Note: the PDK is modified. The flow below ran on ASAP7 with modified .lib files, in which the cells' delays, pin capacitances and power were randomly rescaled. The results are therefore not those of the original ASAP7. The other PDK files (.lef, .gds, wire RC) are unchanged.

--- config.mk ---
export PLATFORM = asap7
export DESIGN_NAME = dma_priority_arbiter
export DESIGN_NICKNAME = d
export VERILOG_FILES = /design/src/rtl/dma_priority_arbiter.sv
export SDC_FILE = /design/constraint.sdc
export NUM_CORES = 1
export LEC_CHECK = 0
export ABC_AREA = 1
export BC_NLDM_LIB_FILES = /design/modified/asap7sc7p5t_AO_RVT_FF_nldm_211120.lib /design/modified/asap7sc7p5t_INVBUF_RVT_FF_nldm_220122.lib /design/modified/asap7sc7p5t_OA_RVT_FF_nldm_211120.lib /design/modified/asap7sc7p5t_SIMPLE_RVT_FF_nldm_211120.lib /design/modified/asap7sc7p5t_SEQ_RVT_FF_nldm_220123.lib
export BUFFER_PORTS_ARGS = -buffer_cell BUFx2_ASAP7_75t_R
export CORE_MARGIN = 2
export CORE_UTILIZATION = 25
export CORNER = BC
export DETAILED_ROUTE_END_ITERATION = 7
export PLACE_DENSITY = 0.54
export SYNTH_ARGS = -nofsm -noshare
export SYNTH_HDL_FRONTEND = slang
export SYNTH_SLANG_ARGS = --single-unit
--- constraint.sdc ---
# times in ps, capacitances in fF
create_clock -name CLK -period 280 [get_ports CLK]
set_input_delay 70 -clock CLK [delete_from_list [all_inputs] [get_ports CLK]]
set_output_delay 70 -clock CLK [all_outputs]
set_load 2 [all_outputs]
--- src/rtl/dma_priority_arbiter.sv ---
// Request synchroniser, priority resolver and HRQ/HLDA tenure FSM for an 8237A-style DMA engine.
// One channel is granted per bus tenure, and it stays granted until timing control reports end of service.
module dma_priority_arbiter #(
  parameter int unsigned SYNC_STAGES = 2
) (
  input  logic       CLK,
  input  logic       RESET,
  input  logic [3:0] DREQ,
  input  logic       HLDA,
  output logic       HRQ,
  output logic [3:0] DACK,
  input  logic [3:0] mask_i,
  input  logic [3:0] sw_req_i,
  input  logic       rot_pri_i,
  input  logic       dreq_sense_i,
  input  logic       dack_sense_i,
  input  logic       ctrl_dis_i,
  input  logic       svc_done_i,
  output logic [1:0] chan_o,
  output logic       svc_start_o,
  output logic       svc_act_o,
  output logic       abort_o,
  output logic [2:0] fsm_state
);

  localparam logic [2:0] ST_IDLE  = 3'd0;
  localparam logic [2:0] ST_REQ   = 3'd1;
  localparam logic [2:0] ST_GRANT = 3'd2;
  localparam logic [2:0] ST_SVC   = 3'd3;
  localparam logic [2:0] ST_REL   = 3'd4;

  // Handshake: HRQ is raised toward the CPU; a grant is made only in the
  // cycle HLDA is seen high. svc_start_o marks the grant and svc_done_i
  // from timing control ends the service.

  logic [2:0] state;
  logic [3:0] sync_q [SYNC_STAGES];
  logic [3:0] dreq_sync;
  logic [3:0] req_eff;
  logic [3:0] dack_act;
  logic [1:0] ptr;
  logic [1:0] base;
  logic [1:0] idx;
  logic [1:0] winner;
  logic       found;

  always_ff @(posedge CLK or posedge RESET) begin
    if (RESET) begin
      for (int s = 0; s < int'(SYNC_STAGES); s++) sync_q[s] <= 4'h0;
    end else begin
      sync_q[0] <= DREQ;
      for (int s = 1; s < int'(SYNC_STAGES); s++) sync_q[s] <= sync_q[s-1];
    end
  end

  assign dreq_sync = sync_q[SYNC_STAGES-1];
  assign req_eff   = ((dreq_sync ^ {4{dreq_sense_i}}) & ~mask_i) | sw_req_i;

  // Search begins at the rotate pointer; in fixed mode it is pinned to ch0.
  always_comb begin
    base   = rot_pri_i ? ptr : 2'd0;
    winner = 2'd0;
    found  = 1'b0;
    idx    = 2'd0;
    for (int k = 0; k < 4; k++) begin
      idx = base + 2'(k);
      if (!found && req_eff[idx]) begin
        winner = idx;
        found  = 1'b1;
      end
    end
  end

  always_ff @(posedge CLK or posedge RESET) begin
    if (RESET) begin
      state       <= ST_IDLE;
      HRQ         <= 1'b0;
      dack_act    <= 4'h0;
      chan_o      <= 2'd0;
      svc_start_o <= 1'b0;
      svc_act_o   <= 1'b0;
      abort_o     <= 1'b0;
      ptr         <= 2'd0;
    end else begin
      svc_start_o <= 1'b0;
      abort_o     <= 1'b0;
      if (!rot_pri_i) ptr <= 2'd0;
      case (state)
        ST_IDLE: begin
          HRQ <= 1'b0;
          if ((|req_eff) && !ctrl_dis_i) begin
            state <= ST_REQ;
            HRQ   <= 1'b1;
          end
        end
        ST_REQ: begin
          // HRQ is already visible to the CPU, so ctrl_dis_i no longer blocks the grant.
          if (HLDA) begin
            if (|req_eff) begin
              state       <= ST_GRANT;
              chan_o      <= winner;
              dack_act    <= 4'b0001 << winner;
              svc_start_o <= 1'b1;
              svc_act_o   <= 1'b1;
            end else begin
              state <= ST_REL;
              HRQ   <= 1'b0;
            end
          end
        end
        ST_GRANT: begin
          state <= ST_SVC;
        end
        ST_SVC: begin
          // Done wins over a simultaneous HLDA fall.
          if (svc_done_i) begin
            state     <= ST_REL;
            HRQ       <= 1'b0;
            dack_act  <= 4'h0;
            svc_act_o <= 1'b0;
            if (rot_pri_i) ptr <= chan_o + 2'd1;
          end else if (!HLDA) begin
            state     <= ST_IDLE;
            HRQ       <= 1'b0;
            dack_act  <= 4'h0;
            svc_act_o <= 1'b0;
            abort_o   <= 1'b1;
          end
        end
        ST_REL: begin
          HRQ <= 1'b0;
          if (!HLDA) state <= ST_IDLE;
        end
        default: begin
          state     <= ST_IDLE;
          HRQ       <= 1'b0;
          dack_act  <= 4'h0;
          svc_act_o <= 1'b0;
        end
      endcase
    end
  end

  assign DACK      = dack_sense_i ? dack_act : ~dack_act;
  assign fsm_state = state;

endmodule
--- asap7_excerpts/config.mk ---
# Some lines of asap7/config.mk
# A value set with ?= is a default, which the design's own settings replace.
export DONT_USE_CELLS          = *x1p*_ASAP7* *xp*_ASAP7*
export DONT_USE_CELLS          += SDF* ICG*
export MIN_ROUTING_LAYER       ?= M2
export MIN_CLK_ROUTING_LAYER   ?= M4
export MAX_ROUTING_LAYER       ?= M7
--- asap7_excerpts/tech.lef ---
# Some lines of asap7/lef/asap7_tech_1x_201209.lef
LAYER M2
  TYPE ROUTING ;
  DIRECTION HORIZONTAL ;
  WIDTH 0.018 ;
  PITCH 0.045 0.036 ;
END M2
LAYER M3
  TYPE ROUTING ;
  DIRECTION VERTICAL ;
  PITCH 0.036 ;
  WIDTH 0.018 ;
END M3
LAYER M4
  TYPE ROUTING ;
  DIRECTION HORIZONTAL ;
  PITCH 0.048 ;
  WIDTH 0.024 ;
END M4
LAYER M5
  TYPE ROUTING ;
  DIRECTION VERTICAL ;
  PITCH 0.048 ;
  WIDTH 0.024 ;
END M5
LAYER M6
  TYPE ROUTING ;
  DIRECTION HORIZONTAL ;
  PITCH 0.064 ;
  WIDTH 0.032 ;
END M6
LAYER M7
  TYPE ROUTING ;
  DIRECTION VERTICAL ;
  PITCH 0.064 ;
  WIDTH 0.032 ;
  TYPE ROUTING ;
  DIRECTION VERTICAL ;
END M7
# Some lines of asap7/lef/asap7sc7p5t_28_R_1x_220121a.lef
SITE asap7sc7p5t
  CLASS CORE ;
  SIZE 0.054 BY 0.270 ;
END asap7sc7p5t
--- asap7_excerpts/setRC.tcl ---
# Some lines of asap7/setRC.tcl
# Resistance in kohm and capacitance in fF, per um of wire. Final timing uses extracted values instead.
set_layer_rc -layer M2 -resistance 4.62311E-02 -capacitance 1.84542E-01
set_layer_rc -layer M3 -resistance 3.63251E-02 -capacitance 1.53955E-01
set_layer_rc -layer M4 -resistance 2.03083E-02 -capacitance 1.89434E-01
set_layer_rc -layer M5 -resistance 1.93005E-02 -capacitance 1.71593E-01
set_layer_rc -layer M6 -resistance 1.18619E-02 -capacitance 1.76146E-01
set_layer_rc -layer M7 -resistance 1.25311E-02 -capacitance 1.47030E-01
set_wire_rc -signal -resistance 3.23151E-02 -capacitance 1.73323E-01
set_wire_rc -clock -resistance 5.13971E-02 -capacitance 1.44549E-01
--- asap7_excerpts/modified/cells.lib ---
/* modified .lib: these are not the original PDK's values */
/* Excerpt of the modified library that the flow read. Cells: for some kinds of gate, the type with
   the most instances after synthesis of the first run. It also covers part of the worst setup path
   after synthesis of the first run. Some of that path's arcs have their delay table, with only the
   index points near the path's slews and loads. Of an arc's conditions, only those that set its
   delay on the path are kept. The other tables are samples, cut to their first index points. Units
   and nominal conditions, the same in each file, are given once. Other cells, attributes and tables
   are omitted. */
/* /design/modified/asap7sc7p5t_AO_RVT_FF_nldm_211120.lib (modified) */
library (asap7sc7p5t_AO_RVT_FF_nldm_211120) {
  delay_model : table_lookup;
  capacitive_load_unit (1,ff);
  leakage_power_unit : "1pW";
  time_unit : "1ps";
  voltage_unit : "1V";
  nom_voltage : 0.77;
  lu_table_template (delay_template_7x7_x1) {
    variable_1 : input_net_transition;
    variable_2 : total_output_net_capacitance;
  }
  power_lut_template (power_template_7x7_x1) {
    variable_1 : input_transition_time;
    variable_2 : total_output_net_capacitance;
  }
  cell (AOI21x1_ASAP7_75t_R) {
    area : 0.11664;
    leakage_power () {
      value : 82.4085;
    }
    pin (Y) {
      direction : output;
      function : "(!A1 * !B) + (!A2 * !B)";
      max_capacitance : 23.04;
      timing () {
        related_pin : "B";
        timing_sense : negative_unate;
        timing_type : combinational;
        when : "(A1 * !A2)";
        cell_rise (delay_template_7x7_x1) {
          index_1 ("10, 20");
          index_2 ("0.72, 1.44, 2.88");
          values ( \
            "7.23567, 8.77008, 11.7591", \
            "9.15544, 11.0838, 14.3054" \
          );
        }
      }
      internal_power () {
        related_pin : "B";
        when : "(!A1 * !A2)";
        rise_power (power_template_7x7_x1) {
          index_1 ("5, 10, 20");
          index_2 ("0.36, 0.72");
          values ( \
            "0.181888, 0.184566", \
            "0.178827, 0.180313", \
            "0.181204, 0.181736" \
          );
        }
      }
    }
    pin (A1) {
      direction : input;
      capacitance : 1.42576;
    }
    pin (A2) {
      direction : input;
      capacitance : 1.25324;
    }
    pin (B) {
      direction : input;
      capacitance : 1.42786;
    }
  }
}
/* /design/modified/asap7sc7p5t_INVBUF_RVT_FF_nldm_220122.lib (modified) */
library (asap7sc7p5t_INVBUF_RVT_FF_nldm_211120) {
  lu_table_template (delay_template_7x7_x1) {
    variable_1 : input_net_transition;
    variable_2 : total_output_net_capacitance;
  }
  cell (BUFx2_ASAP7_75t_R) {
    area : 0.0729;
    leakage_power () {
      value : 105.244;
    }
    pin (Y) {
      direction : output;
      function : "A";
      max_capacitance : 92.16;
    }
    pin (A) {
      direction : input;
      capacitance : 0.652057;
    }
  }
  cell (BUFx6f_ASAP7_75t_R) {
    area : 0.1458;
    pin (Y) {
      direction : output;
      function : "A";
      max_capacitance : 184.32;
      timing () {
        related_pin : "A";
        timing_sense : positive_unate;
        timing_type : combinational;
        cell_fall (delay_template_7x7_x1) {
          index_1 ("5, 10, 20");
          index_2 ("11.52, 23.04");
          values ( \
            "15.8734, 20.6866", \
            "17.5676, 22.3711", \
            "20.5871, 25.388" \
          );
        }
      }
    }
    pin (A) {
      direction : input;
      capacitance : 1.50647;
    }
  }
  cell (INVx1_ASAP7_75t_R) {
    area : 0.04374;
    leakage_power () {
      value : 28.0499;
    }
    pin (Y) {
      direction : output;
      function : "!A";
      max_capacitance : 46.08;
    }
    pin (A) {
      direction : input;
      capacitance : 0.943528;
    }
  }
  cell (INVx6_ASAP7_75t_R) {
    area : 0.11664;
    pin (Y) {
      direction : output;
      function : "!A";
      max_capacitance : 368.64;
      timing () {
        related_pin : "A";
        timing_sense : negative_unate;
        timing_type : combinational;
        cell_rise (delay_template_7x7_x1) {
          index_1 ("5, 10, 20");
          index_2 ("11.52, 23.04");
          values ( \
            "7.10186, 11.4488", \
            "8.4803, 12.9363", \
            "11.102, 15.8275" \
          );
        }
      }
    }
    pin (A) {
      direction : input;
      capacitance : 5.33581;
    }
  }
}
/* /design/modified/asap7sc7p5t_OA_RVT_FF_nldm_211120.lib (modified) */
library (asap7sc7p5t_OA_RVT_FF_nldm_211120) {
  lu_table_template (delay_template_7x7_x1) {
    variable_1 : input_net_transition;
    variable_2 : total_output_net_capacitance;
  }
  power_lut_template (power_template_7x7_x1) {
    variable_1 : input_transition_time;
    variable_2 : total_output_net_capacitance;
  }
  cell (OAI21x1_ASAP7_75t_R) {
    area : 0.11664;
    leakage_power () {
      value : 81.5014;
    }
    pin (Y) {
      direction : output;
      function : "(!A1 * !A2) + (!B)";
      max_capacitance : 46.08;
      timing () {
        related_pin : "B";
        timing_sense : negative_unate;
        timing_type : combinational;
        when : "(!A1 * A2)";
        cell_rise (delay_template_7x7_x1) {
          index_1 ("10, 20");
          index_2 ("2.88, 5.76, 11.52");
          values ( \
            "7.76325, 11.0379, 17.5129", \
            "10.1767, 13.967, 20.4566" \
          );
        }
      }
      internal_power () {
        related_pin : "B";
        when : "(!A1 * A2)";
        rise_power (power_template_7x7_x1) {
          index_1 ("5, 10");
          index_2 ("0.72, 1.44, 2.88");
          values ( \
            "0.291415, 0.29705, 0.304887", \
            "0.284664, 0.288064, 0.295249" \
          );
        }
      }
    }
    pin (A1) {
      direction : input;
      capacitance : 1.43748;
    }
    pin (A2) {
      direction : input;
      capacitance : 1.25155;
    }
    pin (B) {
      direction : input;
      capacitance : 1.59951;
    }
  }
}
/* /design/modified/asap7sc7p5t_SIMPLE_RVT_FF_nldm_211120.lib (modified) */
library (asap7sc7p5t_SIMPLE_RVT_FF_nldm_250407) {
  lu_table_template (delay_template_7x7) {
    variable_1 : input_net_transition;
    variable_2 : total_output_net_capacitance;
  }
  cell (AND3x1_ASAP7_75t_R) {
    area : 0.08748;
    cell_leakage_power : 98.6579;
    leakage_power () {
      value : 98.6579;
    }
    pin (Y) {
      direction : output;
      function : "(A * B * C)";
      max_capacitance : 46.08;
      timing () {
        related_pin : "A";
        timing_sense : positive_unate;
        timing_type : combinational;
        cell_rise (delay_template_7x7) {
          index_1 ("5, 10, 20");
          index_2 ("0.72, 1.44");
          values ( \
            "21.4861, 24.9781", \
            "23.199, 26.6716", \
            "26.5944, 30.0853" \
          );
        }
      }
    }
    pin (A) {
      direction : input;
      capacitance : 0.601056;
    }
    pin (B) {
      direction : input;
      capacitance : 0.563451;
    }
    pin (C) {
      direction : input;
      capacitance : 0.593784;
    }
  }
  cell (NAND2x1_ASAP7_75t_R) {
    area : 0.08748;
    cell_leakage_power : 75.9437;
    leakage_power () {
      value : 75.9437;
    }
    pin (Y) {
      direction : output;
      function : "(!A) + (!B)";
      max_capacitance : 46.08;
      timing () {
        related_pin : "B";
        timing_sense : negative_unate;
        timing_type : combinational;
        cell_fall (delay_template_7x7) {
          index_1 ("10, 20");
          index_2 ("0.72, 1.44");
          values ( \
            "6.40104, 8.28826", \
            "7.75226, 10.2574" \
          );
        }
      }
    }
    pin (A) {
      direction : input;
      capacitance : 1.34872;
    }
    pin (B) {
      direction : input;
      capacitance : 1.35069;
    }
  }
  cell (NOR2x1_ASAP7_75t_R) {
    area : 0.08748;
    cell_leakage_power : 73.8554;
    leakage_power () {
      value : 73.8554;
    }
    pin (Y) {
      direction : output;
      function : "(!A * !B)";
      max_capacitance : 46.08;
    }
    pin (A) {
      direction : input;
      capacitance : 1.07855;
    }
    pin (B) {
      direction : input;
      capacitance : 1.09315;
    }
  }
  cell (NOR2x2_ASAP7_75t_R) {
    area : 0.1458;
    pin (Y) {
      direction : output;
      function : "(!A * !B)";
      max_capacitance : 92.16;
      timing () {
        related_pin : "A";
        timing_sense : negative_unate;
        timing_type : combinational;
        cell_fall (delay_template_7x7) {
          index_1 ("10, 20");
          index_2 ("2.88, 5.76, 11.52");
          values ( \
            "9.23805, 12.3724, 18.4987", \
            "11.718, 15.1991, 21.371" \
          );
        }
      }
      timing () {
        related_pin : "B";
        timing_sense : negative_unate;
        timing_type : combinational;
        cell_rise (delay_template_7x7) {
          index_1 ("10, 20, 40, 80");
          index_2 ("1.44, 2.88, 5.76");
          values ( \
            "6.73231, 8.62156, 12.0637", \
            "8.33177, 10.8343, 14.886", \
            "10.4781, 13.7221, 19.026", \
            "13.284, 17.5544, 24.4966" \
          );
        }
      }
    }
    pin (A) {
      direction : input;
      capacitance : 2.08723;
    }
    pin (B) {
      direction : input;
      capacitance : 2.20431;
    }
  }
  cell (OR2x2_ASAP7_75t_R) {
    area : 0.08748;
    cell_leakage_power : 183.694;
    leakage_power () {
      value : 183.694;
    }
    pin (Y) {
      direction : output;
      function : "(A) + (B)";
      max_capacitance : 92.16;
      timing () {
        related_pin : "A";
        timing_sense : positive_unate;
        timing_type : combinational;
        cell_rise (delay_template_7x7) {
          index_1 ("5, 10");
          index_2 ("1.44, 2.88, 5.76");
          values ( \
            "18.426, 21.4643, 26.8205", \
            "20.4393, 23.4697, 28.8359" \
          );
        }
      }
    }
    pin (A) {
      direction : input;
      capacitance : 0.665978;
    }
    pin (B) {
      direction : input;
      capacitance : 0.663569;
    }
  }
  cell (TIEHIx1_ASAP7_75t_R) {
    area : 0.04374;
    cell_leakage_power : 0.838901;
    leakage_power () {
      value : 0.838901;
    }
    pin (H) {
      direction : output;
      function : "1";
    }
  }
  cell (XOR2x2_ASAP7_75t_R) {
    area : 0.16038;
    cell_leakage_power : 258.661;
    leakage_power () {
      value : 258.661;
    }
    pin (Y) {
      direction : output;
      function : "(A * !B) + (!A * B)";
      max_capacitance : 92.16;
      timing () {
        related_pin : "A";
        timing_sense : non_unate;
        timing_type : combinational;
        cell_rise (delay_template_7x7) {
          index_1 ("5, 10");
          index_2 ("1.44, 2.88");
          values ( \
            "26.5221, 29.4904", \
            "28.2068, 31.1799" \
          );
        }
      }
    }
    pin (A) {
      direction : input;
      capacitance : 0.906202;
    }
    pin (B) {
      direction : input;
      capacitance : 0.984383;
    }
  }
}
/* /design/modified/asap7sc7p5t_SEQ_RVT_FF_nldm_220123.lib (modified) */
library (asap7sc7p5t_SEQ_RVT_FF_nldm_220123) {
  lu_table_template (delay_template_7x7) {
    variable_1 : input_net_transition;
    variable_2 : total_output_net_capacitance;
  }
  power_lut_template (passive_power_template_7x1) {
    variable_1 : input_transition_time;
  }
  cell (DFFASRHQNx1_ASAP7_75t_R) {
    area : 0.37908;
    leakage_power () {
      value : 184.951;
    }
    pin (QN) {
      direction : output;
      function : "IQN";
      max_capacitance : 46.08;
      timing () {
        related_pin : "CLK";
        timing_sense : non_unate;
        timing_type : rising_edge;
        cell_rise (delay_template_7x7) {
          index_1 ("5, 10");
          index_2 ("0.72, 1.44");
          values ( \
            "39.1605, 42.9043", \
            "40.7665, 44.5211" \
          );
        }
      }
    }
    pin (CLK) {
      direction : input;
      capacitance : 0.508184;
      internal_power () {
        when : "(!D * !RESETN * !SETN * !QN)";
        rise_power (passive_power_template_7x1) {
          index_1 ("5, 10, 20");
          values ( \
            "0.32112, 0.316474, 0.311973" \
          );
        }
      }
    }
    pin (D) {
      direction : input;
      capacitance : 0.629663;
    }
    pin (RESETN) {
      direction : input;
      capacitance : 0.810938;
    }
    pin (SETN) {
      direction : input;
      capacitance : 1.1761;
    }
    ff (IQN,IQNN) {
      clear : "!SETN";
      clocked_on : "CLK";
      next_state : "!D";
      preset : "!RESETN";
    }
  }
}
# results with the modified .lib
# Yosys cells after proc, flatten, opt, wreduce, memory -nomap -nowiden
# Cells that the tools add are included.
[totals]
output_inout_bits = 13
reg_bits = 23
[classes]
shifts = 1
n_reduce_logical = 15
order_cmp = 4
n_eq_ne = 9
muxes = 46
add_sub_neg = 4
n_bitwise = 7
[ops]
columns = ["cell", "count"]
rows = [
  ["two-way mux 1 bit", 20],
  ["two-way mux 4 bit", 5],
  ["two-way mux 2 bit", 8],
  ["two-way mux 3 bit", 5],
  ["one-hot mux 3 bit (5 select lines)", 1],
  ["less-than comparator 2 x 3 -> 1 bit, second input constant", 4],
  ["one-hot mux 4 bit (3 select lines)", 1],
  ["binary-select mux 1 bit (select 2 bit)", 4],
  ["inequality test 2 bit, second input constant", 4],
  ["NOT 4 bit", 2],
  ["AND reduction 4 bit", 2],
  ["== test 3 x 2 -> 1 bit, second input constant", 2],
  ["adder 2 x 1 -> 2 bit, second input constant", 2],
  ["adder 2 bit, second input constant", 2],
  ["bitwise AND 4 bit", 1],
  ["logical AND 1 bit", 4],
  ["logical NOT 1 bit", 4],
  ["bitwise OR 4 bit", 1],
  ["one-hot mux 1 bit (4 select lines)", 1],
  ["OR reduction 4 bit", 1],
  ["<< shifter 1 x 2 -> 4 bit, first input constant", 1],
  ["XOR 4 bit", 1],
  ["== test 3 x 1 -> 1 bit, second input constant", 1],
  ["== test 3 bit, second input constant", 1],
  ["other kinds (7)", 8],
]

# Longest topological paths before layout
# Gate-level depths: netlist of the first run.
[depth]
word_depth = 19
depth_mapped = 12

# Least setup slack after synthesis of the first run
# OpenSTA, ideal clock, no wires.
[synth_timing]
kind = "input -> register"
startpoint = "in dreq_sense_i"
endpoint = "reg dack_act[2]"
n_path_buf = 1
setup_time_ps = 15.7
required_ps = 264.3
arrival_ps = 218.0
cell_stages = 12
setup_slack_ps = 46.3
cell_sequence = "BUFx6f > INVx6 > NOR2x2 > OAI21x1 > NOR2x1 > NOR2x2 > NOR2x2 > OAI21x1 > NOR2x2 > AOI21x1 > NAND2x1 > OAI21x1"
[synth_between]
elab_chain_len = 19
[synth_rtl]
columns = ["element", "line", "source"]
rows = [
  ["start, declared", "15", "input logic dreq_sense_i,"],
  ["XOR 4 bit *", "57", "assign req_eff = ((dreq_sync ^ {4{dreq_sense_i}}) & ~mask_i) | sw_req_i;"],
  ["bitwise AND 4 bit *", "57", ""],
  ["bitwise OR 4 bit *", "57", ""],
  ["binary-select mux 1 bit (select 2 bit)", "67", "if (!found && req_eff[idx]) begin"],
  ["two-way mux 1 bit (implied by the code)", "67", ""],
  ["two-way mux 1 bit", "67", ""],
  ["logical NOT 1 bit", "67", ""],
  ["logical AND 1 bit", "67", ""],
  ["[3 not listed]", "--", ""],
  ["two-way mux 1 bit", "67", ""],
  ["logical NOT 1 bit", "67", ""],
  ["logical AND 1 bit", "67", ""],
  ["two-way mux 2 bit", "67", ""],
  ["<< shifter 1 x 2 -> 4 bit", "102", "dack_act <= 4'b0001 << winner;"],
  ["two-way mux 4 bit", "99", "if (|req_eff) begin"],
  ["two-way mux 4 bit", "98", "if (HLDA) begin"],
  ["one-hot mux 4 bit (3 select lines)", "88", "case (state)"],
  ["end signal, assigned", "102", ""],
  ["end, declared", "40", "logic [3:0] dack_act;"],
]
# Every way passes the cells marked *; elsewhere a longest branch is shown, timed or not. The select of a mux whose other input is x is not followed.
# A chain may end at the register's enable or synchronous reset.

# Worst setup path after layout of the first run
[layout_timing]
startpoint = "reg state[0] (netlist: fsm_state[0])"
endpoint = "reg dack_act[1]"
[layout_between]
elab_chain_len = 4
[layout_rtl]
columns = ["element", "line", "source"]
rows = [
  ["start, declared", "36", "logic [2:0] state;"],
  ["start signal, assigned", "76", "state <= ST_IDLE;"],
  ["start signal, assigned", "92", "state <= ST_REQ;"],
  ["start signal, assigned", "100", "state <= ST_GRANT;"],
  ["== test 3 bit (tied with other cells)", "88", ""],
  ["OR reduction 3 bit (no source line)", "--", ""],
  ["NOT 1 bit (no source line)", "--", ""],
  ["AND reduction 4 bit (no source line)", "--", ""],
]
# Parallel ways exist; a longest one is shown, timed or not.

# The excerpt's cells in the synthesized netlist of the first run
[synth_cells_by_type]
columns = ["cell", "count", "area_um2"]
rows = [
  ["INVx1", 41, 1.793],
  ["NOR2x1", 28, 2.449],
  ["OAI21x1", 25, 2.916],
  ["AOI21x1", 24, 2.799],
  ["DFFASRHQNx1", 23, 8.719],
  ["NAND2x1", 18, 1.575],
  ["NOR2x2", 10, 1.458],
  ["AND3x1", 6, 0.525],
  ["XOR2x2", 4, 0.642],
  ["OR2x2", 3, 0.262],
  ["BUFx2", 2, 0.146],
  ["BUFx6f", 1, 0.146],
  ["INVx6", 1, 0.117],
  ["TIEHIx1", 1, 0.044],
  ["types not in the excerpt (15)", 31, 3.470],
  ["all cells", 218, 27.060],
]

# Slew, load and delay along the worst setup path after synthesis of the first run
# OpenSTA, ideal clock, no wires.
[synth_launch]
kind = "input -> register"
port_arrival_ps = 70.0
[synth_path_arcs]
columns = ["cell", "pins", "edge_in_out", "input_slew_ps", "load_cap_fF", "cell_delay_ps", "out_arrival_ps"]
rows = [
  ["BUFx6f", "A -> Y", "fall -> fall", 0.0, 13.63, 15.1, 85.1],
  ["INVx6", "A -> Y", "fall -> rise", 14.8, 11.60, 9.8, 94.8],
  ["NOR2x2", "B -> Y", "rise -> fall", 13.0, 3.44, 9.6, 104.4],
  ["OAI21x1", "A1 -> Y", "fall -> rise", 17.6, 4.65, 18.2, 122.6],
  ["NOR2x1", "B -> Y", "rise -> fall", 28.1, 5.00, 20.7, 143.3],
  ["NOR2x2", "B -> Y", "fall -> rise", 27.8, 2.02, 10.3, 153.6],
  ["NOR2x2", "A -> Y", "rise -> fall", 13.3, 5.60, 13.1, 166.7],
  ["OAI21x1", "B -> Y", "fall -> rise", 17.2, 3.30, 10.0, 176.7],
  ["NOR2x2", "B -> Y", "rise -> fall", 22.8, 4.06, 12.4, 189.1],
  ["AOI21x1", "B -> Y", "fall -> rise", 14.4, 2.60, 12.3, 201.4],
  ["NAND2x1", "B -> Y", "rise -> fall", 17.2, 1.25, 9.1, 210.5],
  ["OAI21x1", "A2 -> Y", "fall -> rise", 11.7, 0.63, 7.4, 218.0],
]
[synth_path_end]
arrival_ps = 218.0
required_ps = 264.3
setup_slack_ps = 46.3

# results with the modified .lib
==> results.cfg, run 1 <==
[outcome]
status = complete, no violations

[power_and_ir_drop]
swShare_pct = 53.0
max-vdd-ir-drop_mv = 3.57
p_leak_nw = 18.2
internal_power_mw = 0.239
power_switching_mw = 0.269
power.share.sequential_pct = 30.7
powerDensity_nw_per_um2 = 15400
power_frac_clock_pct = 13.6
combPwrFrac_pct = 55.7

[worst_setup_path]
worstSetupStartpoint = fsm_state[0]
crit_arrival_ps = 265
rr_worst_depth = 7
crit_path_cell_trace = INVx2, AND3x1, INVx1, OAI21x1, INVx2, OR2x2, OAI21x1
crit_path_max_incr_delay_ps = 58
rr_endpoint = dack_act[1]
crit_type = flip-flop to flip-flop
crit_path_top_delay_cell = DFFASRHQNx1
regToRegSetupSlack_ps = 39
critPathMaxFanout = 5
cp-end-kind = flip-flop
worstPathRequired_ps = 304
r2r-start = fsm_state[0]
startpoint_type = flip-flop

[cts]
clock_latency_ps = 38
holdBufCountCts = 0
cts_buffers = 3
postCtsSetupRepairBufs = 0
ctsRootBufferMaster = BUFx2
cts.sinks = 23
cts_buffer_depth = 2
cts_tree = built
path_clk_slew_ps = 31
cts.htree.levels = 1
cts_resized = 0

[yosys]
yosys.area_share.simple_pct = 26.3
netlist_area_sq_um = 27.1
ys_seq_elements = 23
synth_xor_xnor_area_share_pct = 2.96
ys_types = 29
synthCells = 218
yosys_warnings = 1
syn_area_per_cell_sq_um = 0.124
yosys.area_share.adder_pct = 0
synth_comb_area_leader = compound AO/OA/AOI/OAI gates
synth_compound_area_share_pct = 28.7
yosysSeqAreaShare_pct = 32.2

[finish]
area_growth_pct = 21.5
final_layout_size_suffix_gt1_share_pct = 26.2
nFillCells = 534
nNetsFinal = 296
utilization_pct = 31.9
n_antenna_cell = 0

[global_routing]
grt_use_m2_pct = 6.65
grt_use_m4_pct = 1.18
use_m3_pct = 6.43
grt_max_degree = 24
grt_busiest_layer = M2
track_usage_pct = 3.24
grt_pass1_wl_microns = 889
grt_pass1_vias = 1939
grt_overflow = 0

[sta]
fin_crit_sh_pct = 86.1
setup_viol = 0
maxSlewHeadroom_pct = 59.6
finClkSkew_ps = 3.13
drv_slew = 0
setup_tns_ps = 0
final_hold_viol_count = 0
final.min_clock_period_ps = 241
fmax_mhz = 4150
rsz0062_at_grt = false
worst_pin_slew_ps = 129

[detailed_routing]
wl_microns = 529
vias = 1925
ant_nets = 0
dr.first_iter.drc_count = 36
drcViolationCount = 0
viasPerCell = 5.52
wl_per_cell_microns = 1.52
first_pass_iters = 4

[placed_design]
dpl.hpwl_microns = 447
port_buffers = 32
place.gp.congestion = 0.542

[die]
dieArea_sq_um = 207
die_w_microns = 14.4
start_util_pct = 26.3
pin_count = 33
die_h_microns = 14.4
rows = 37
coreArea_sq_um = 103

[min_path]
hp-class = input pin to flip-flop
holdPathEnd = sync_q[5]
hold_depth = 1
hp-start = DREQ[1]

[flow_run]
maxCapViolations = 0
worst max path at each step:
stage	to	slack, ps	cells after the start
3_5_place_dp	dack_act[2]	18	12
2_1_floorplan	dack_act[2]	46	12
3_3_place_gp	dack_act[3]	19	12
5_1_grt	dack_act[1]	31	7
6_report	dack_act[1]	39	7
4_1_cts	dack_act[1]	38	7
power by group through the flow:
stage          clock [mW]  combinational, mW  sequential, mW
2_1_floorplan           0              0.235           0.156
3_3_place_gp            0              0.287           0.159
3_5_place_dp            0              0.286           0.159
4_1_cts            0.0712              0.287           0.156
5_1_grt            0.0759              0.301           0.158
6_report           0.0689              0.283           0.156
worst max-delay path: cells and delay by family, from the launching register on:
kind	cells	cell delay, ps
compound gates	2	35
buf+inv	3	56
flops	1	58
simple gates	2	76
layout make-up:
cell class / count / area (sq um) / area share, %
Clock buffer: 4 / 0.452 / 1.37
Inverter: 47 / 2.20 / 6.70
Multi-Input combinational cell: 143 / 15.7 / 47.7
Sequential cell: 23 / 8.72 / 26.5
Tap cell: 74 / 2.16 / 6.56
Tie cell: 23 / 1.01 / 3.06
Timing Repair Buffer: 35 / 2.65 / 8.07
flip-flops by register name, indices dropped and copies added, names as in the netlist:
register	cells
dack_act	4
svc_act_o	1
chan_o	2
fsm_state	3
HRQ	1
svc_start_o	1
dreq_sync	4
abort_o	1
ptr	2
sync_q	4
layer usage:
metal  wire length (microns)  part of all wire (%)
M2                       208                    39
M4                        35                   6.6
M5                        27                   5.1
M7                         0                     0
M6                         0                     0
M3                       257                    49
stage by stage:
step                      instances  worst slack [ps]  cell area, sq um  power, mW  hold WS [ps]
final                           349              39.0              32.9      0.508          27.6
after global routing            349              31.2              32.9      0.535          24.2
after CTS                       349              38.3              32.9      0.515          26.3
after detailed placement        345              18.4              32.4      0.445          33.1
after global placement          345              19.2              32.4      0.446          32.7
after floorplan                 240              46.3              28.0      0.392          32.6
Yosys cell counts:
master | count | area [sq um]
OR2x2 | 3 | 0.262
INVx2 | 5 | 0.292
BUFx2 | 2 | 0.146
NOR3x1 | 1 | 0.160
BUFx4f | 1 | 0.117
TIEHIx1 | 1 | 0.0437
OA211x2 | 2 | 0.233
INVx1 | 41 | 1.79
NAND2x1 | 18 | 1.57
XNOR2x2 | 1 | 0.160
AOI22x1 | 1 | 0.146
AND2x2 | 1 | 0.0875
DFFASRHQNx1 | 23 | 8.72
XOR2x2 | 4 | 0.642
OAI21x1 | 25 | 2.92
OAI22x1 | 1 | 0.146
OA21x2 | 4 | 0.408
INVx6 | 1 | 0.117
AO22x1 | 1 | 0.131
AO21x1 | 8 | 0.700
AOI211x1 | 1 | 0.175
NOR2x1 | 28 | 2.45
NAND3x2 | 1 | 0.292
AOI21x1 | 24 | 2.80
BUFx6f | 1 | 0.146
NAND3x1 | 2 | 0.321
AO21x2 | 1 | 0.102
AND3x1 | 6 | 0.525
NOR2x2 | 10 | 1.46
cell usage in the layout (no fill, tap or decap), drive strengths merged, types with 2 or more instances in the layout:
cell and n:
AOI21 24, TIEHI 23, BUF 39, OA211 2
OAI21 25, AO21 9, NOR2 38, OA21 4
DFFASRHQN 23, NAND2 18, INV 47, XOR2 4
OR2 3, NAND3 3, AND3 6
logic make-up after synthesis:
kind of cell,after synthesis
compound gates,68
other cells,1
simple gates,70
xor+xnor,5
buf+inv,51
flops,23
(Power assumes the default switching activity.)
==> run 2, diff against run 1 <==
Settings changed: CTS_BUF_LIST set to BUFx2_ASAP7_75t_R, HOLD_SLACK_MARGIN set to 10.0.
# results with the modified .lib
==> run 2 against run 1 <==
Net effect:
- sequential share of layout area is 0.14 points higher
- clock power shrank 23%
- setup slack better by 0.32 ps
- die area is the same
- global-route usage is essentially flat
- power shrank 3.1%
- cell count is the same
- register-to-register slack hardly changed
- count of clock-buffer cells in the layout is 1 lower
- largest power group unchanged
- highest routed layer unchanged
==> results.cfg, run 2 (synthesized netlist as in run 1, its figures left out) <==
[die]
pin_count = 33
die_h_microns = 14.4
coreArea_sq_um = 103
dieArea_sq_um = 207
die_w_microns = 14.4
start_util_pct = 26.3
rows = 37

[finish]
area_growth_pct = 20.9
nFillCells = 537
layout.cells.most_common = INVx1
final_cell_mix = 41 x INVx1, 35 x BUFx2, 28 x NOR2x1, 25 x OAI21x1, 24 x AOI21x1
n_antenna_cell = 0
nNetsFinal = 296
final_area_sq_um = 32.7
final_layout_size_suffix_gt1_share_pct = 26.2

[power_and_ir_drop]
powerDensity_nw_per_um2 = 15000
combPwrFrac_pct = 57.5
swShare_pct = 54.8
power_switching_mw = 0.270
internal_power_mw = 0.222
max-vdd-ir-drop_mv = 3.57
power_frac_clock_pct = 10.8
power.share.sequential_pct = 31.7
p_leak_nw = 17.9

[worst_setup_path]
r2r-start = fsm_state[0]
crit_type = flip-flop to flip-flop
startpoint_type = flip-flop
crit_arrival_ps = 265
worstPathRequired_ps = 304
worstSetupStartpoint = fsm_state[0]
regToRegSetupSlack_ps = 39
rr_endpoint = dack_act[1]
rr_worst_depth = 7
critPathMaxFanout = 5
cp-end-kind = flip-flop

[placed_design]
place.gp.congestion = 0.542
port_buffers = 32
place_area_sq_um = 32.4
dpl.hpwl_microns = 447

[cts]
clock_latency_ps = 38
cts_buffer_depth = 2
cts_buffers = 3
holdBufCountCts = 0
ctsRootBufferMaster = BUFx2
cts.sinks = 23
cts.htree.levels = 1
postCtsSetupRepairBufs = 0
path_clk_slew_ps = 31
cts_tree = built
cts_resized = 0

[detailed_routing]
first_pass_iters = 4
wl_per_cell_microns = 1.52
ant_nets = 0
vias = 1924
dr.first_iter.drc_count = 36
drcViolationCount = 0
viasPerCell = 5.51
wl_microns = 529

[global_routing]
grt_use_m2_pct = 6.67
grt_busiest_layer = M2
grt_max_degree = 24
use_m3_pct = 6.42
track_usage_pct = 3.25
grt_pass1_wl_microns = 890
grt_pass1_vias = 1937
grt_overflow = 0
grt_use_m4_pct = 1.18

[outcome]
status = complete, no violations

[sta]
fin_crit_sh_pct = 86.0
rsz0062_at_grt = false
fmax_mhz = 4150
worst_pin_slew_ps = 129
finClkSkew_ps = 3.27
setup_tns_ps = 0
setup_viol = 0
drv_slew = 0
final_hold_viol_count = 0
maxSlewHeadroom_pct = 59.6
final.min_clock_period_ps = 241

[flow_run]
maxCapViolations = 0

[min_path]
hp-start = DREQ[1]
hp-class = input pin to flip-flop
holdPathEnd = sync_q[5]
hold_depth = 1
run 2: changes by cell type in the layout (fill, tap and decap cells not counted):
cell    before  now
INVx2        5    6
BUFx12       1    0
run 2: worst max-delay path, cell delays in order (launching register included):
cell,delay (ps)
DFFASRHQNx1,58
INVx2,12
AND3x1,48
INVx1,29
OAI21x1,30
INVx2,15
OR2x2,27
OAI21x1,5
run 2: worst max-delay path by stage:
| stage | endpoint | slack [ps] |
|---|---|---|
| global placement | dack_act[3] | 19 |
| CTS | dack_act[1] | 39 |
| global route | dack_act[1] | 32 |
| floorplan | dack_act[2] | 46 |
| finish | dack_act[1] | 39 |
| detailed placement | dack_act[2] | 18 |
run 2: power groups by stage:
stage               sequential (mW)  clock, mW  combinational (mW)
CTS                           0.156     0.0557               0.287
global route                  0.158     0.0604               0.301
detailed placement            0.159          0               0.286
global placement              0.159          0               0.287
finish                        0.156     0.0533               0.283
floorplan                     0.156          0               0.235
run 2: final cells by class:
cell class	instances	area, sq um	area share (%)
multi-input cells	143	15.7	48.0
flip-flops and latches	23	8.72	26.7
repair buffers	35	2.65	8.11
inverters	47	2.20	6.73
well taps	74	2.16	6.60
tie cells	23	1.01	3.08
clock buffers	3	0.219	0.669
clock inverters	1	0.0583	0.178
run 2: per-stage QoR:
stage	power, mW	worst slack, ps	instances	util [%]	hold WS [ps]
2_1_floorplan	0.392	46.3	240	-	32.6
4_1_cts	0.499	38.6	349	31.7	25.7
3_3_place_gp	0.446	19.2	345	31.5	32.7
6_report	0.492	39.3	349	31.7	26.5
3_5_place_dp	0.445	18.4	345	31.5	33.1
5_1_grt	0.520	31.6	349	31.7	23.3
run 2: layer usage:
metal / wire length, microns / part of all wire [%]
M5: 27 / 5.1
M3: 257 / 49
M6: 0 / 0
M4: 35 / 6.6
M2: 208 / 39
M7: 0 / 0
==> run 3, diff against run 2 <==
Settings changed: PLACE_DENSITY 0.54 to not set.
# results with the modified .lib
==> run 3 against run 2 <==
Net effect:
- worst hold slack improved by 2.3 ps
- via count down 0.68%
- routed wire length fell by 0.57%
- register-to-register slack hardly changed
- largest power group unchanged
- cell count grew 0.29%
- die area is the same
- core utilization about the same
- setup slack better by 0.86 ps
- combinational power barely moved
- cell area grew 0.13%
- count of clock-buffer cells in the layout rose by 1
- clock power fell by 4%
==> results.cfg, run 3 (synthesized netlist as in run 1, its figures left out) <==
[die]
dieArea_sq_um = 207
die_w_microns = 14.4
coreArea_sq_um = 103
rows = 37
die_h_microns = 14.4
start_util_pct = 26.3
pin_count = 33

[detailed_routing]
wl_m4_microns = 40
m3WireLength_microns = 270
wl_per_cell_microns = 1.50
viasPerCell = 5.46
wl_m2_microns = 197
dr.first_iter.drc_count = 42
wl_microns = 526
ant_nets = 0
drcViolationCount = 0
vias = 1911
first_pass_iters = 4

[global_routing]
grt_pass1_vias = 1837
grt_max_degree = 24
track_usage_pct = 3.18
grt_overflow = 0
grt_pass1_wl_microns = 892

[cts]
path_clk_slew_ps = 30
clock_latency_ps = 36
postCtsSetupRepairBufs = 0
holdBufCountCts = 0
cts.sinks = 23
cts_tree = built
cts_buffer_depth = 2
cts_resized = 0
cts_buffers = 3
ctsRootBufferMaster = BUFx2
cts.htree.levels = 1

[finish]
n_antenna_cell = 0
final_area_sq_um = 32.7
final_layout_size_suffix_gt1_share_pct = 26.4
layout.cells.most_common = INVx1
utilization_pct = 31.8
nFillCells = 527
area_growth_pct = 21.0
final_cell_mix = 41 x INVx1, 36 x BUFx2, 28 x NOR2x1, 25 x OAI21x1, 24 x AOI21x1
nNetsFinal = 297

[worst_setup_path]
crit_path_top_delay_cell = DFFASRHQNx1
crit_path_cell_trace = INVx2, AND3x1, INVx1, OAI21x1, INVx2, OR2x2, OAI21x1
crit_path_max_incr_delay_ps = 58
worstPathRequired_ps = 306
critPathMaxFanout = 5
crit_arrival_ps = 265
startpoint_type = flip-flop
cp-end-kind = flip-flop
crit_type = flip-flop to flip-flop

[sta]
setup_viol = 0
final_hold_viol_count = 0
fmax_mhz = 4170
maxSlewHeadroom_pct = 60.2
final.min_clock_period_ps = 240
rsz0062_at_grt = false
setup_tns_ps = 0
finClkSkew_ps = 3.38
drv_slew = 0
worst_pin_slew_ps = 127
fin_crit_sh_pct = 85.6

[power_and_ir_drop]
power.share.sequential_pct = 31.8
max-vdd-ir-drop_mv = 3.19
power_frac_clock_pct = 10.4
combPwrFrac_pct = 57.7
powerDensity_nw_per_um2 = 15000
power_switching_mw = 0.267
swShare_pct = 54.3
p_leak_nw = 18.0
internal_power_mw = 0.225

[placed_design]
port_buffers = 32
place.gp.congestion = 0.559
dpl.hpwl_microns = 457
place_area_sq_um = 32.5

[flow_run]
maxCapViolations = 0

[outcome]
status = complete, no violations

[min_path]
hp-class = input pin to flip-flop
## run 3: changes by cell type in the layout (fill, tap and decap cells not counted)
cell and delta:
INVx2 -1, BUFx6f -1, BUFx3 +2, BUFx2 +1
## run 3: through the flow
| step | hold WS [ps] | std cells | worst slack, ps | power (mW) |
|---|---|---|---|---|
| after floorplan | 32.6 | 240 | 46.3 | 0.392 |
| after global placement | 32.8 | 346 | 18.9 | 0.446 |
| after detailed placement | 33.1 | 346 | 18.7 | 0.447 |
| after CTS | 28.6 | 350 | 40.1 | 0.498 |
| after global routing | 27.1 | 350 | 29.8 | 0.518 |
| final | 28.9 | 350 | 40.2 | 0.492 |
## run 3: path summary, 6_finish.rpt
kind / cells past startpoint / end / slack [ps] / from
max: 7 / dack_act[3] / 40 / fsm_state[0]
min: 1 / sync_q[5] / 29 / DREQ[1]
max reg2reg: 7 / dack_act[3] / 40 / fsm_state[0]
min reg2reg: 1 / dreq_sync[2] / 33 / sync_q[6]
max in group asynchronous: 2 / chan_o[0] / 199 / RESET
min in group asynchronous: 2 / sync_q[7] / 55 / RESET
## run 3: worst max-delay path: cells and delay by family, from the launching register on
family          cells  cell delay [ps]
compound gates      2               36
simple gates        2               76
buf+inv             3               56
flops               1               58
## run 3: per-layer routing
| layer | track usage (%) | part of all wire [%] |
|---|---|---|
| M4 | 1.28 | 7.6 |
| M7 | 0 | 0 |
| M2 | 6.80 | 37 |
| M3 | 6.43 | 51 |
| M5 | 0.902 | 3.2 |
| M6 | 0 | 0 |
## run 3: power groups by stage
stage / Clock (mW) / Combinational [mW] / Sequential, mW
2_1_floorplan: 0 / 0.235 / 0.156
3_3_place_gp: 0 / 0.286 / 0.160
5_1_grt: 0.0555 / 0.304 / 0.159
4_1_cts: 0.0527 / 0.288 / 0.157
3_5_place_dp: 0 / 0.287 / 0.160
6_report: 0.0514 / 0.284 / 0.157
## run 3: area by class of cell
cell class	instances	area, sq um	share of cell area (%)
clock buffers	4	0.292	0.890
multi-input cells	143	15.7	47.9
well taps	74	2.16	6.59
inverters	47	2.20	6.72
tie cells	23	1.01	3.07
flip-flops and latches	23	8.72	26.6
repair buffers	36	2.68	8.19
